**config.mk**
```make
export PLATFORM = asap7
export DESIGN_NAME = boot_ctrl_regs
export DESIGN_NICKNAME = d
export VERILOG_FILES = /design/src/rtl/boot_ctrl_pkg.sv /design/src/rtl/boot_seq_fsm.sv /design/src/rtl/boot_ctrl_regs.sv
export SDC_FILE = /design/constraint.sdc
export NUM_CORES = 1
export LEC_CHECK = 0
export BUFFER_PORTS_ARGS = -buffer_cell BUFx2_ASAP7_75t_R
export CAP_MARGIN = 10
export CORE_ASPECT_RATIO = 0.5
export CORE_MARGIN = 2
export CORE_UTILIZATION = 35
export CORNER = BC
export DETAILED_ROUTE_END_ITERATION = 8
export SETUP_SLACK_MARGIN = 50.0
export SYNTH_ARGS = -nofsm -noshare
export SYNTH_HDL_FRONTEND = slang
export SYNTH_SLANG_ARGS = --single-unit
```
**constraint.sdc**
```tcl
# times in ps, capacitances in fF
create_clock -name ACLK -period 730 [get_ports ACLK]
set_clock_uncertainty 10 [all_clocks]
set_input_delay 146 -clock ACLK [delete_from_list [all_inputs] [get_ports ACLK]]
set_output_delay 146 -clock ACLK [all_outputs]
set_load 2 [all_outputs]
```
**src/rtl/boot_ctrl_pkg.sv**
```systemverilog
// boot_ctrl_pkg: shared types and constants for the BOOTCTRL register window.
//   boot_state_t : sequencer state, 2-bit codes visible in STATUS[5:4]
//   OFS_*        : register offsets within the 256-byte window
//   CTRL_*_BIT   : bit positions inside CTRL byte 0
//   apply_be     : byte-enable merge used by the RW registers
// Optional feature macro: BOOTCTRL_CYCLE_COUNTER_EN (CYCLES register at 0x14).
package boot_ctrl_pkg;

  typedef enum logic [1:0] {
    ST_IDLE    = 2'd0,
    ST_RELEASE = 2'd1,
    ST_RUN     = 2'd2,
    ST_DONE    = 2'd3
  } boot_state_t;

  localparam logic [7:0] OFS_STATUS   = 8'h00;
  localparam logic [7:0] OFS_CTRL     = 8'h04;
  localparam logic [7:0] OFS_DRAMBASE = 8'h08;
  localparam logic [7:0] OFS_ENTRYPC  = 8'h0C;
  localparam logic [7:0] OFS_TOHOST   = 8'h10;
  localparam logic [7:0] OFS_CYCLES   = 8'h14;

  localparam int unsigned CTRL_HOLD_BIT  = 0;
  localparam int unsigned CTRL_START_BIT = 1;

  function automatic logic [31:0] apply_be(input logic [31:0] old_val,
                                           input logic [31:0] wdata,
                                           input logic [3:0]  be);
    logic [31:0] r;
    r = old_val;
    for (int unsigned i = 0; i < 4; i++) begin
      if (be[i]) r[8*i +: 8] = wdata[8*i +: 8];
    end
    return r;
  endfunction

endpackage

```
**src/rtl/boot_seq_fsm.sv**
```systemverilog
// boot_seq_fsm: core release sequencer (state, RELEASE counter, core reset).
//   clk_i, rst_ni  : clock, asynchronous active-low reset
//   hold_set_i     : HOLD written to 1 this cycle (forces IDLE)
//   start_i        : START written with post-write HOLD=0 (enter/restart RELEASE)
//   done_i         : core reported completion (only honoured in RUN)
//   state_o        : current state
//   core_rst_n_o   : registered active-low core reset, high only in RUN/DONE
import boot_ctrl_pkg::*;

module boot_seq_fsm #(
  parameter int unsigned RST_CYCLES = 16
) (
  input  logic        clk_i,
  input  logic        rst_ni,
  input  logic        hold_set_i,
  input  logic        start_i,
  input  logic        done_i,
  output boot_state_t state_o,
  output logic        core_rst_n_o
);

  localparam logic [15:0] CNT_LOAD = 16'(RST_CYCLES - 1);

  boot_state_t state_q, state_d;
  logic [15:0] cnt_q, cnt_d;
  logic        core_rst_n_q;

  always_comb begin
    state_d = state_q;
    cnt_d   = cnt_q;
    if (hold_set_i) begin
      state_d = ST_IDLE;
    end else if (start_i) begin
      state_d = ST_RELEASE;
      cnt_d   = CNT_LOAD;
    end else begin
      case (state_q)
        ST_RELEASE: begin
          if (cnt_q == '0) state_d = ST_RUN;
          else             cnt_d   = cnt_q - 16'd1;
        end
        ST_RUN:  if (done_i) state_d = ST_DONE;
        default: ;
      endcase
    end
  end

  // core_rst_n is registered from the next state so it tracks state_q exactly.
  always_ff @(posedge clk_i or negedge rst_ni) begin
    if (!rst_ni) begin
      state_q      <= ST_IDLE;
      cnt_q        <= '0;
      core_rst_n_q <= 1'b0;
    end else begin
      state_q      <= state_d;
      cnt_q        <= cnt_d;
      core_rst_n_q <= (state_d == ST_RUN) || (state_d == ST_DONE);
    end
  end

  assign state_o      = state_q;
  assign core_rst_n_o = core_rst_n_q;

endmodule

```
**src/rtl/boot_ctrl_regs.sv**
```systemverilog
// boot_ctrl_regs: regbus responder for the BOOTCTRL window at BASE_ADDR.
//   ACLK, ARESETN          : clock, asynchronous active-low reset
//   WRADDR/BYTEEN/WREN/WDATA : single-cycle byte-enabled write port
//   RDADDR/RDEN/RDATA      : single-cycle read port, RDATA registered (1-cycle latency)
//   core_rst_n             : active-low reset to the CPU core
//   dram_base, entry_pc    : DRAMBASE / ENTRYPC register values
//   tohost_valid/_data     : core tohost write capture
// Optional feature macro: BOOTCTRL_CYCLE_COUNTER_EN adds CYCLES at offset 0x14.
import boot_ctrl_pkg::*;

module boot_ctrl_regs #(
  parameter logic [15:0] BASE_ADDR  = 16'h1000,
  parameter int unsigned RST_CYCLES = 16
) (
  input  logic        ACLK,
  input  logic        ARESETN,
  input  logic [15:0] WRADDR,
  input  logic [3:0]  BYTEEN,
  input  logic        WREN,
  input  logic [31:0] WDATA,
  input  logic [15:0] RDADDR,
  input  logic        RDEN,
  output logic [31:0] RDATA,
  output logic        core_rst_n,
  output logic [31:0] dram_base,
  output logic [31:0] entry_pc,
  input  logic        tohost_valid,
  input  logic [31:0] tohost_data
);

  boot_state_t state;
  logic        hold_q, hold_d;
  logic [31:0] dram_base_q, entry_pc_q, tohost_q, rdata_q;
  logic [31:0] rd_val;
  logic        wr_hit, rd_hit, ctrl_wr, hold_set, start_go;
  logic        running, done, core_active;
  logic [7:0]  wr_ofs, rd_ofs;

  assign wr_hit = WREN && (WRADDR[15:8] == BASE_ADDR[15:8]);
  assign rd_hit = RDEN && (RDADDR[15:8] == BASE_ADDR[15:8]);
  assign wr_ofs = WRADDR[7:0];
  assign rd_ofs = RDADDR[7:0];

  // CTRL bits live in byte 0; START is judged against the post-write HOLD,
  // so a single write of 0x2 both clears HOLD and starts the sequence.
  assign ctrl_wr  = wr_hit && (wr_ofs == OFS_CTRL) && BYTEEN[0];
  assign hold_d   = ctrl_wr ? WDATA[CTRL_HOLD_BIT] : hold_q;
  assign hold_set = ctrl_wr && WDATA[CTRL_HOLD_BIT];
  assign start_go = ctrl_wr && WDATA[CTRL_START_BIT] && !WDATA[CTRL_HOLD_BIT];

  assign done        = (state == ST_DONE);
  assign core_active = (state == ST_RUN) || done;
  // STATUS.running reports that the core is out of reset, which stays true in DONE.
  assign running     = core_active;

  boot_seq_fsm #(
    .RST_CYCLES (RST_CYCLES)
  ) u_seq (
    .clk_i        (ACLK),
    .rst_ni       (ARESETN),
    .hold_set_i   (hold_set),
    .start_i      (start_go),
    .done_i       (tohost_valid && tohost_data[0]),
    .state_o      (state),
    .core_rst_n_o (core_rst_n)
  );

  always_ff @(posedge ACLK or negedge ARESETN) begin
    if (!ARESETN) begin
      hold_q      <= 1'b1;
      dram_base_q <= '0;
      entry_pc_q  <= '0;
      tohost_q    <= '0;
    end else begin
      hold_q <= hold_d;
      if (wr_hit && (state == ST_IDLE)) begin
        if (wr_ofs == OFS_DRAMBASE) dram_base_q <= apply_be(dram_base_q, WDATA, BYTEEN);
        if (wr_ofs == OFS_ENTRYPC)  entry_pc_q  <= apply_be(entry_pc_q, WDATA, BYTEEN);
      end
      if (start_go)                         tohost_q <= '0;
      else if (tohost_valid && core_active) tohost_q <= tohost_data;
    end
  end

`ifdef BOOTCTRL_CYCLE_COUNTER_EN
  logic [31:0] cycles_q;

  always_ff @(posedge ACLK or negedge ARESETN) begin
    if (!ARESETN)              cycles_q <= '0;
    else if (start_go)         cycles_q <= '0;
    else if (state == ST_RUN)  cycles_q <= cycles_q + 32'd1;
  end
`endif

  always_comb begin
    rd_val = '0;
    if (rd_hit) begin
      case (rd_ofs)
        OFS_STATUS:   rd_val = {26'd0, state, 1'b0, done, running, hold_q};
        OFS_CTRL:     rd_val = {31'd0, hold_q};
        OFS_DRAMBASE: rd_val = dram_base_q;
        OFS_ENTRYPC:  rd_val = entry_pc_q;
        OFS_TOHOST:   rd_val = tohost_q;
`ifdef BOOTCTRL_CYCLE_COUNTER_EN
        OFS_CYCLES:   rd_val = cycles_q;
`endif
        default:      rd_val = '0;
      endcase
    end
  end

  always_ff @(posedge ACLK or negedge ARESETN) begin
    if (!ARESETN)  rdata_q <= '0;
    else if (RDEN) rdata_q <= rd_val;
  end

  assign RDATA     = rdata_q;
  assign dram_base = dram_base_q;
  assign entry_pc  = entry_pc_q;

endmodule

```
==> results of run 1 <==
-- power by group through the flow --
stage / combinational, mW / sequential [mW] / clock, mW
after floorplan: 0.0286 / 0.205 / 0
after global routing: 0.0539 / 0.202 / 0.421
after detailed placement: 0.0506 / 0.206 / 0
after global placement: 0.0502 / 0.206 / 0
after CTS: 0.0508 / 0.202 / 0.407
final: 0.0510 / 0.202 / 0.406
-- flip-flops by register name (all words and copies together) (netlist names) --
name / flops
u_seq.state_o: 1
RDATA: 32
hold_q: 1
u_seq.core_rst_n_o: 1
dram_base: 32
entry_pc: 32
u_seq.cnt_q: 16
tohost_q: 32
-- through the flow --
stage                     util [%]  hold slack [ps]  instances  worst slack, ps  instance area [um2]
after floorplan                  -             26.3        828              375                  112
after global placement        43.2             28.7       1077              260                  126
after detailed placement      43.2             28.6       1077              258                  126
after CTS                     45.7             28.9       1109              315                  133
after global routing          45.7             29.8       1109              313                  133
final                         45.7             28.7       1109              318                  133
-- placed cells by master, fill, tap and decap left out, types with 5 or more instances in the layout --
master / n
OAI21x1: 7
OA211x2: 32
AND2x2: 10
BUFx2: 203
BUFx16f: 16
OR4x1: 9
OA222x2: 31
OA21x2: 74
NAND2x1: 46
OAI22x1: 31
INVx1: 118
DFFASRHQNx1: 147
OR2x2: 9
TIEHIx1: 147
AND3x1: 6
AOI21x1: 9
AND5x1: 5
AO21x1: 72
BUFx3: 5
AO32x1: 7
-- layer usage --
layer	up-vias	global-route usage [%]	part of all wire (%)
M3	526	16.0	51
M6	0	0	0
M4	218	1.97	6.4
M7	-	0	0
M1	2909	-	-
M5	2	4.81	10
M2	4543	14.6	32
-- final cells by class --
class	count	share of cell area, %
clock buffer	26	5.12
clock inverter	6	0.351
inverter	118	3.88
multi-input combinational	372	30.7
sequential	147	41.9
tap	88	1.93
tie	147	4.84
timing repair buffer	205	11.3
-- final timing paths --
check | end | depth (start not counted)
setup / recovery | RDATA[14] | 8
hold / removal | RDATA[15] | 1
setup reg to reg | dram_base[18] | 4
hold reg to reg | RDATA[15] | 1
max in group asynchronous | entry_pc[0] | 2
min in group asynchronous | RDATA[16] | 1
-- cells by family (layout without fill, tap and decap cells) --
logic type / count (synthesis) / in the layout / share of synthesized area, %
AOI/OAI and AO/OA: 270 / 270 / 29.7
buffers and inverters: 162 / 355 / 8.42
DFF: 147 / 147 / 52.9
and+or+nand+nor: 102 / 102 / 8.97
other: 1 / 147 / 0.0415
==> run metrics, run 1 <==
status completed; Die Y 16.3 um; I/O Pins 202; vias in the first global route 7808; M4 WL 192 um; CP startpoint RDADDR[7]; Power Density 4960 mW/mm2; cell with the most instances after synthesis DFFASRHQNx1; multi-input logic area 40.8 um2; max incr delay on CP 82 ps; ANT cells 0; first-pass GRT wire length 4450 um; DRT Pass-1 Iters 6; Synth top area share 52.9%; highest clock rate 2430 MHz; critical path capture point type register; Tcrit/Tclk final 56.4%; Synth Instances 682; Die X 28.5 um; Layout area overhead 26.2%; Nets 1113; Cell Chain, Critical Path BUFx2 > OR4x1 > OR5x1 > BUFx3 > OA21x2 > OR5x1 > BUFx3 > OAI22x1; Fillers 1464; crit path max fanout 33; drt via density 7.39; Port Buf Inserts 201; Seq/Total Area, Yosys 52.9%; DR WL M3 1520 um; Yosys top cell by area DFFASRHQNx1; largest net degree at the start of global routing 70; placement row count 44; WP data arrival 439 ps; GRT Total Usage 7.64%; reg2reg setup slack 405 ps; root buf cell BUFx8; Reg clk slew, reported paths 10 ps; maxcap violations 0; unrepaired setup endpoints after global routing false; routed length on M2 969 um; setup repair bufs after CTS 0; Worst-Margin Slew 245 ps; full die area 464 um2; CP max stage cell OR5x1; Placer Congestion 0.571; VDD IR max 1.92 mV; Reg-to-Reg Start u_seq.state_o[0]; Reg area 55.7 um2; CORE AREA 291 um2; leakage dissipation 70.1 nW; GRT overflow 0; H-tree depth 4; wire length per cell 2.69 um; worst hold start RDATA[15]; relative slew slack 23.4%; Sink Count 147; Total Power 0.659 mW; Yosys reg bits 147; sw frac 26.2%; Post-Syn Area 105 um2; Post-CTS Resized 0; dpl hpwl 2160 um; internal power 0.486 mW; asr flop ratio synth 100%; proportion of layout cells with a drive suffix above 1 39.1%; Buf/Inv on CP 3; WL final 2980 um; Worst-Skew Late Latency 64 ps; DR vias 8198; top cell family by delay on the critical path simple AND/OR/NAND/NOR gates; Worst EP required 758 ps; sequential power share 30.7%; Setup Viol. Count Final 0; initial core utilization 36.2%; Area contributors post-synth DFFASRHQNx1 (53%), OA21x2 (7.2%), AO21x1 (6.0%); clock share of power 61.6%; Period minus WS final 412 ps; Max Slew Vio Count 0; Final Hold Fails 0; sw power 0.173 mW; Post-CTS Hold Buffers 0; total negative setup slack 0 ps; Clock Path Buffers 2; drt drc 0; synth warn 1; synthesized area per cell 0.154 um2; Synth top cells by count DFFASRHQNx1 (147), INVx1 (118), OA21x2 (74); Antenna Violating Nets Remaining 0; drt initial violations 182; CP Class in2reg; Logic pwr share 7.7%; Min-Delay Path Class reg2reg; Synth cell types 29; CP Launch Type primary input; CTS tree done; TritonCTS buffer count 17; Primary FF master, synth DFFASRHQNx1
(Power assumes the default switching activity.)
==> run 2: changes to the inputs <==
Clock period 730 ps to 375 ps, I/O delays scaled along.
==> run 2 against run 1 <==
  * Setup slack got worse by 250 ps
  * Via count is 1.7% higher
  * Final cell count grew 0.90%
  * Non-clock buffer count is 10 higher
  * Sequential share of layout area down 0.21 points
  * Total power grew 90%
  * Count of clock-buffer cells in the layout shrank 4
  * Sequential power rose by 95%
  * Clock power rose by 87%
  * Final area up 0.50%
  * Critical path type is now reg2reg
==> run metrics, run 2 (synthesis gave the netlist of run 1 again) <==
status completed (unchanged); Placer Congestion 0.574 (was 0.571); Setup Viol. Count Final 0 (unchanged); GRT Total Usage 7.60% (was 7.64%); WL final 2990 um (was 2980 um); Die X 28.5 um (unchanged); Post-CTS Resized 0 (unchanged); drt drc 0 (unchanged); total negative setup slack 0 ps (unchanged); TritonCTS buffer count 17 (unchanged); first-pass GRT wire length 4420 um (was 4450 um); commonest non-fill, non-tap cell in the layout BUFx2 (unchanged); Final Hold Fails 0 (unchanged); CTS tree done (unchanged); Max Slew Vio Count 0 (unchanged); maxcap violations 0 (unchanged); placement row count 44 (unchanged); GRT overflow 0 (unchanged); Worst EP required 409 ps (was 758 ps); Die Y 16.3 um (unchanged); vias in the first global route 7818 (was 7808); relative slew slack 46.8% (was 23.4%); DR vias 8339 (was 8198); Period minus WS final 305 ps; crit path max fanout 23 (was 33); Worst Hold Slack 16.3 ps (was 28.7 ps); setup repair bufs after CTS 0 (unchanged); Clock Path Buffers 2 (unchanged); drt initial violations 138 (was 182); Worst-Skew Late Latency 60 ps (was 64 ps); Min-Delay Path Class in2async (was reg2reg); WP data arrival 339 ps (was 439 ps); critical path capture point type register (unchanged); initial core utilization 36.2% (unchanged); dpl hpwl 2230 um (was 2160 um); CORE AREA 291 um2 (unchanged); root buf cell BUFx8 (unchanged); Power Density 9370 mW/mm2 (was 4960 mW/mm2); Setup WS post-layout 70.1 ps (was 318 ps); full die area 464 um2 (unchanged); VDD IR max 4.88 mV (was 1.92 mV); worst slack at placement 67.3 ps (was 258 ps); DRT Pass-1 Iters 3 (was 6); Antenna Violating Nets Remaining 0 (unchanged); Post-CTS Hold Buffers 0 (unchanged); most frequent cells in the layout BUFx2 (202), DFFASRHQNx1 (147), TIEHIx1 (147) (was BUFx2 (203), DFFASRHQNx1 (147), TIEHIx1 (147)); leakage dissipation 70.9 nW (was 70.1 nW); highest clock rate 3280 MHz; I/O Pins 202 (unchanged); proportion of layout cells with a drive suffix above 1 39.7% (was 39.1%); Worst-Margin Slew 170 ps (was 245 ps); unrepaired setup endpoints after global routing false (unchanged); Tcrit/Tclk final 81.3%; largest net degree at the start of global routing 56 (was 70); Port Buf Inserts 201 (unchanged); CP Class reg2reg (was in2reg); Nets 1123 (was 1113); Sink Count 147 (unchanged); drt via density 7.45 (was 7.39); wire length per cell 2.67 um (was 2.69 um); H-tree depth 4 (unchanged); Total Power 1.25 mW (was 0.659 mW); Reg clk slew, reported paths 10 ps (about the same); CP Launch Type register (was primary input); ANT cells 0 (unchanged); Layout area overhead 26.8% (was 26.2%)
run 2: path summary, 6_finish.rpt:
kind | startpoint | end | slack (ps) | cells after the start
worst min register to register | RDATA[10] | RDATA[10] | 29 | 1
worst max-delay path | u_seq.cnt_q[0] | u_seq.cnt_q[2] | 70 | 6
max in group asynchronous | ARESETN | u_seq.cnt_q[13] | 235 | 2
min in group ACLK | WDATA[19] | dram_base[19] | 20 | 2
worst min-delay path | ARESETN | entry_pc[18] | 16 | 1
worst max register to register | u_seq.cnt_q[0] | u_seq.cnt_q[2] | 70 | 6
run 2: worst max-delay path, stage by stage, from the launching register on:
cell and delay, ps:
DFFASRHQNx1 57, AND5x1 44, AND5x1 41, AOI211x1 22
OA21x2 47, NAND2x1 39, OA22x2 22
run 2: power by group:
group / internal [mW] / switching [mW]
Clock: 0.476 / 0.283
Sequential: 0.385 / 0.00921
Combinational: 0.0400 / 0.0601
Total: 0.900 / 0.352
run 2: cell type report:
cell class	count	area, um2
fill	1508	157
sequential	147	55.7
multi-input combinational	372	40.8
timing repair buffer	215	16.0
tie	147	6.43
clock buffer	22	6.09
inverter	118	5.16
tap	88	2.57
clock inverter	10	0.860
run 2: metal layers:
layer	wire length, um	up-vias	share of wire, %	track usage, %
M1	-	2929	-	-
M2	969	4603	32	14.3
M3	1500	576	50	16.0
M4	219	231	7.3	2.27
M5	301	0	10	4.63
M6	0	0	0	0
M7	0	-	0	0
run 2: per-stage QoR:
step	utilization, %	area [um2]	std cells
6_report	46.0	134	1119
5_1_grt	46.0	134	1119
4_1_cts	46.0	134	1119
3_5_place_dp	43.6	127	1087
3_3_place_gp	43.6	127	1087
2_1_floorplan	-	112	828
==> run 3: changes to the inputs <==
Clock period 375 ps to 290 ps, I/O delays scaled along.
==> run 3 against run 2 <==
  * Sequential power rose by 29%
  * Non-clock buffer count up 29
  * Combinational power rose by 36%
  * Flip-flop and latch count did not move
  * Critical path depth grew 1
  * Highest routed layer unchanged
==> run metrics, run 3 (synthesis gave the netlist of run 1 again) <==
CORE AREA 291 um2 (unchanged); maxcap violations 0 (unchanged); I/O Pins 202 (unchanged); Port Buf Inserts 201 (unchanged); leakage dissipation 74.7 nW (was 70.9 nW); CP startpoint u_seq.cnt_q[1] (was u_seq.cnt_q[0]); placement row count 44 (unchanged); CP Class reg2reg (unchanged); Tcrit/Tclk final 80.8% (was 81.3%); full die area 464 um2 (unchanged); Die X 28.5 um (unchanged); gr busiest metal M3 (unchanged); initial core utilization 36.2% (unchanged); WL final 3020 um (was 2990 um); Max Slew Vio Count 0 (unchanged); Worst R2R End u_seq.cnt_q[9] (was u_seq.cnt_q[2]); Worst EP required 322 ps (was 409 ps); hold path depth 2; unrepaired setup endpoints after global routing false (unchanged); Final Util 47.2% (was 46.0%); drt initial violations 219 (was 138); sw power 0.421 mW (was 0.352 mW); clock share of power 59.6% (was 60.5%); worst hold start WDATA[14]; Period minus WS final 234 ps (was 305 ps); DRT Pass-1 Iters 4 (was 3); routing usage on M2 14.5% (was 14.3%); most frequent cells in the layout BUFx2 (213), DFFASRHQNx1 (147), TIEHIx1 (147) (was BUFx2 (202), DFFASRHQNx1 (147), TIEHIx1 (147)); Setup Viol. Count Final 0 (unchanged); reg2reg setup slack 56 ps (was 70 ps); Setup WS post-layout 55.7 ps (was 70.1 ps); ANT cells 0 (unchanged); commonest non-fill, non-tap cell in the layout BUFx2 (unchanged); GRT overflow 0 (unchanged); Fillers 1469 (was 1508); reg2reg path depth 7 (was 6); worst slack at placement 22.5 ps (was 67.3 ps); critical path capture point type register (unchanged); CP Launch Type register (unchanged); Min-Delay Path Class in2reg (was in2async); VDD IR max 4.83 mV (was 4.88 mV); largest net degree at the start of global routing 36 (was 56); WP data arrival 266 ps (was 339 ps); Worst Hold Slack 0.746 ps (was 16.3 ps); GR Util M3 17.0% (was 16.0%); CTS tree done (unchanged); Reg-to-Reg Start u_seq.cnt_q[1] (was u_seq.cnt_q[0]); drt via density 7.44 (was 7.45); Worst-Margin Slew 124 ps (was 170 ps); GRT Total Usage 7.72% (was 7.60%); GR Util M4 2.02% (was 2.27%); Placer Congestion 0.579 (was 0.574); Nets 1152 (was 1123); Worst-Skew Late Latency 61 ps (was 60 ps); crit path max fanout 9 (was 23); Power Density 11700 mW/mm2 (was 9370 mW/mm2); Clock Path Buffers 2 (unchanged); sw frac 26.3% (was 28.1%); Cell Area, Placed 129 um2 (was 127 um2); Antenna Violating Nets Remaining 0 (unchanged); Layout area overhead 30.1% (was 26.8%); Reg clk slew, reported paths 9 ps (was 10 ps); status completed (unchanged); TritonCTS buffer count 17 (unchanged); internal power 1.18 mW (was 0.900 mW); vias in the first global route 7993 (was 7818); proportion of layout cells with a drive suffix above 1 41.8% (was 39.7%); highest clock rate 4270 MHz (was 3280 MHz); DR vias 8513 (was 8339); sequential power share 31.9% (was 31.5%); Die Y 16.3 um (unchanged); Final Hold Fails 0 (unchanged); relative slew slack 61.2% (was 46.8%); Logic pwr share 8.5% (was 8.0%); H-tree depth 4 (unchanged); root buf cell BUFx8 (unchanged); hold path endpoint entry_pc[14]; drt drc 0 (unchanged); fin area 137 um2 (was 134 um2); wire length per cell 2.64 um (was 2.67 um); Sink Count 147 (unchanged); total negative setup slack 0 ps (unchanged); first-pass GRT wire length 4490 um (was 4420 um); dpl hpwl 2260 um (was 2230 um)
run 3: final cells by class:
type	instances	area, um2	share of cell area [%]
clock inverters	4	0.292	0.213
inverters	118	5.18	3.78
multi-input cells	372	41.7	30.4
flip-flops and latches	147	55.7	40.7
well taps	88	2.57	1.87
clock buffers	24	6.34	4.63
repair buffers	244	18.9	13.8
tie cells	147	6.43	4.69
run 3: worst max-delay path: stages, from the launching register on:
cell         delay [ps]
DFFASRHQNx1          44
AND5x2               34
AND5x2               35
AOI211x1             18
OA21x2               29
BUFx6f               20
OAI21x1               6
AO32x1               20
run 3: worst max-delay path by stage:
stage / endpoint / cells after the start
floorplan: RDATA[5] / 8
global placement: u_seq.cnt_q[1] / 8
detailed placement: RDATA[2] / 8
CTS: u_seq.cnt_q[11] / 7
global route: u_seq.cnt_q[6] / 7
finish: u_seq.cnt_q[9] / 7
run 3: power by group through the flow:
stage	Clock, mW	Combinational, mW	Sequential, mW
finish	0.954	0.136	0.509
detailed placement	0	0.131	0.519
floorplan	0	0.0724	0.517
global placement	0	0.130	0.519
CTS	0.958	0.134	0.510
global route	0.983	0.143	0.510
run 3: through the flow:
stage / power [mW] / cells
4_1_cts: 1.60 / 1136
3_3_place_gp: 0.649 / 1095
5_1_grt: 1.64 / 1144
6_report: 1.60 / 1144
3_5_place_dp: 0.650 / 1095
2_1_floorplan: 0.589 / 828
run 3: routing by layer:
layer  wire length (um)  share of wire, %
M2                  968                32
M3                 1590                52
M4                  208               6.9
M5                  258               8.5
M6                    0                 0
M7                    0                 0
run 3: timing repair:
item                                    in CTS  in global routing
pin swaps                                    1                  2
setup buffers                                6                  5
endpoints found under the hold margin       10                  4
resized for setup                            1                  1
endpoints found under the setup margin      14                 15
hold buffers                                 7                  3
gates cloned                                 0                  0
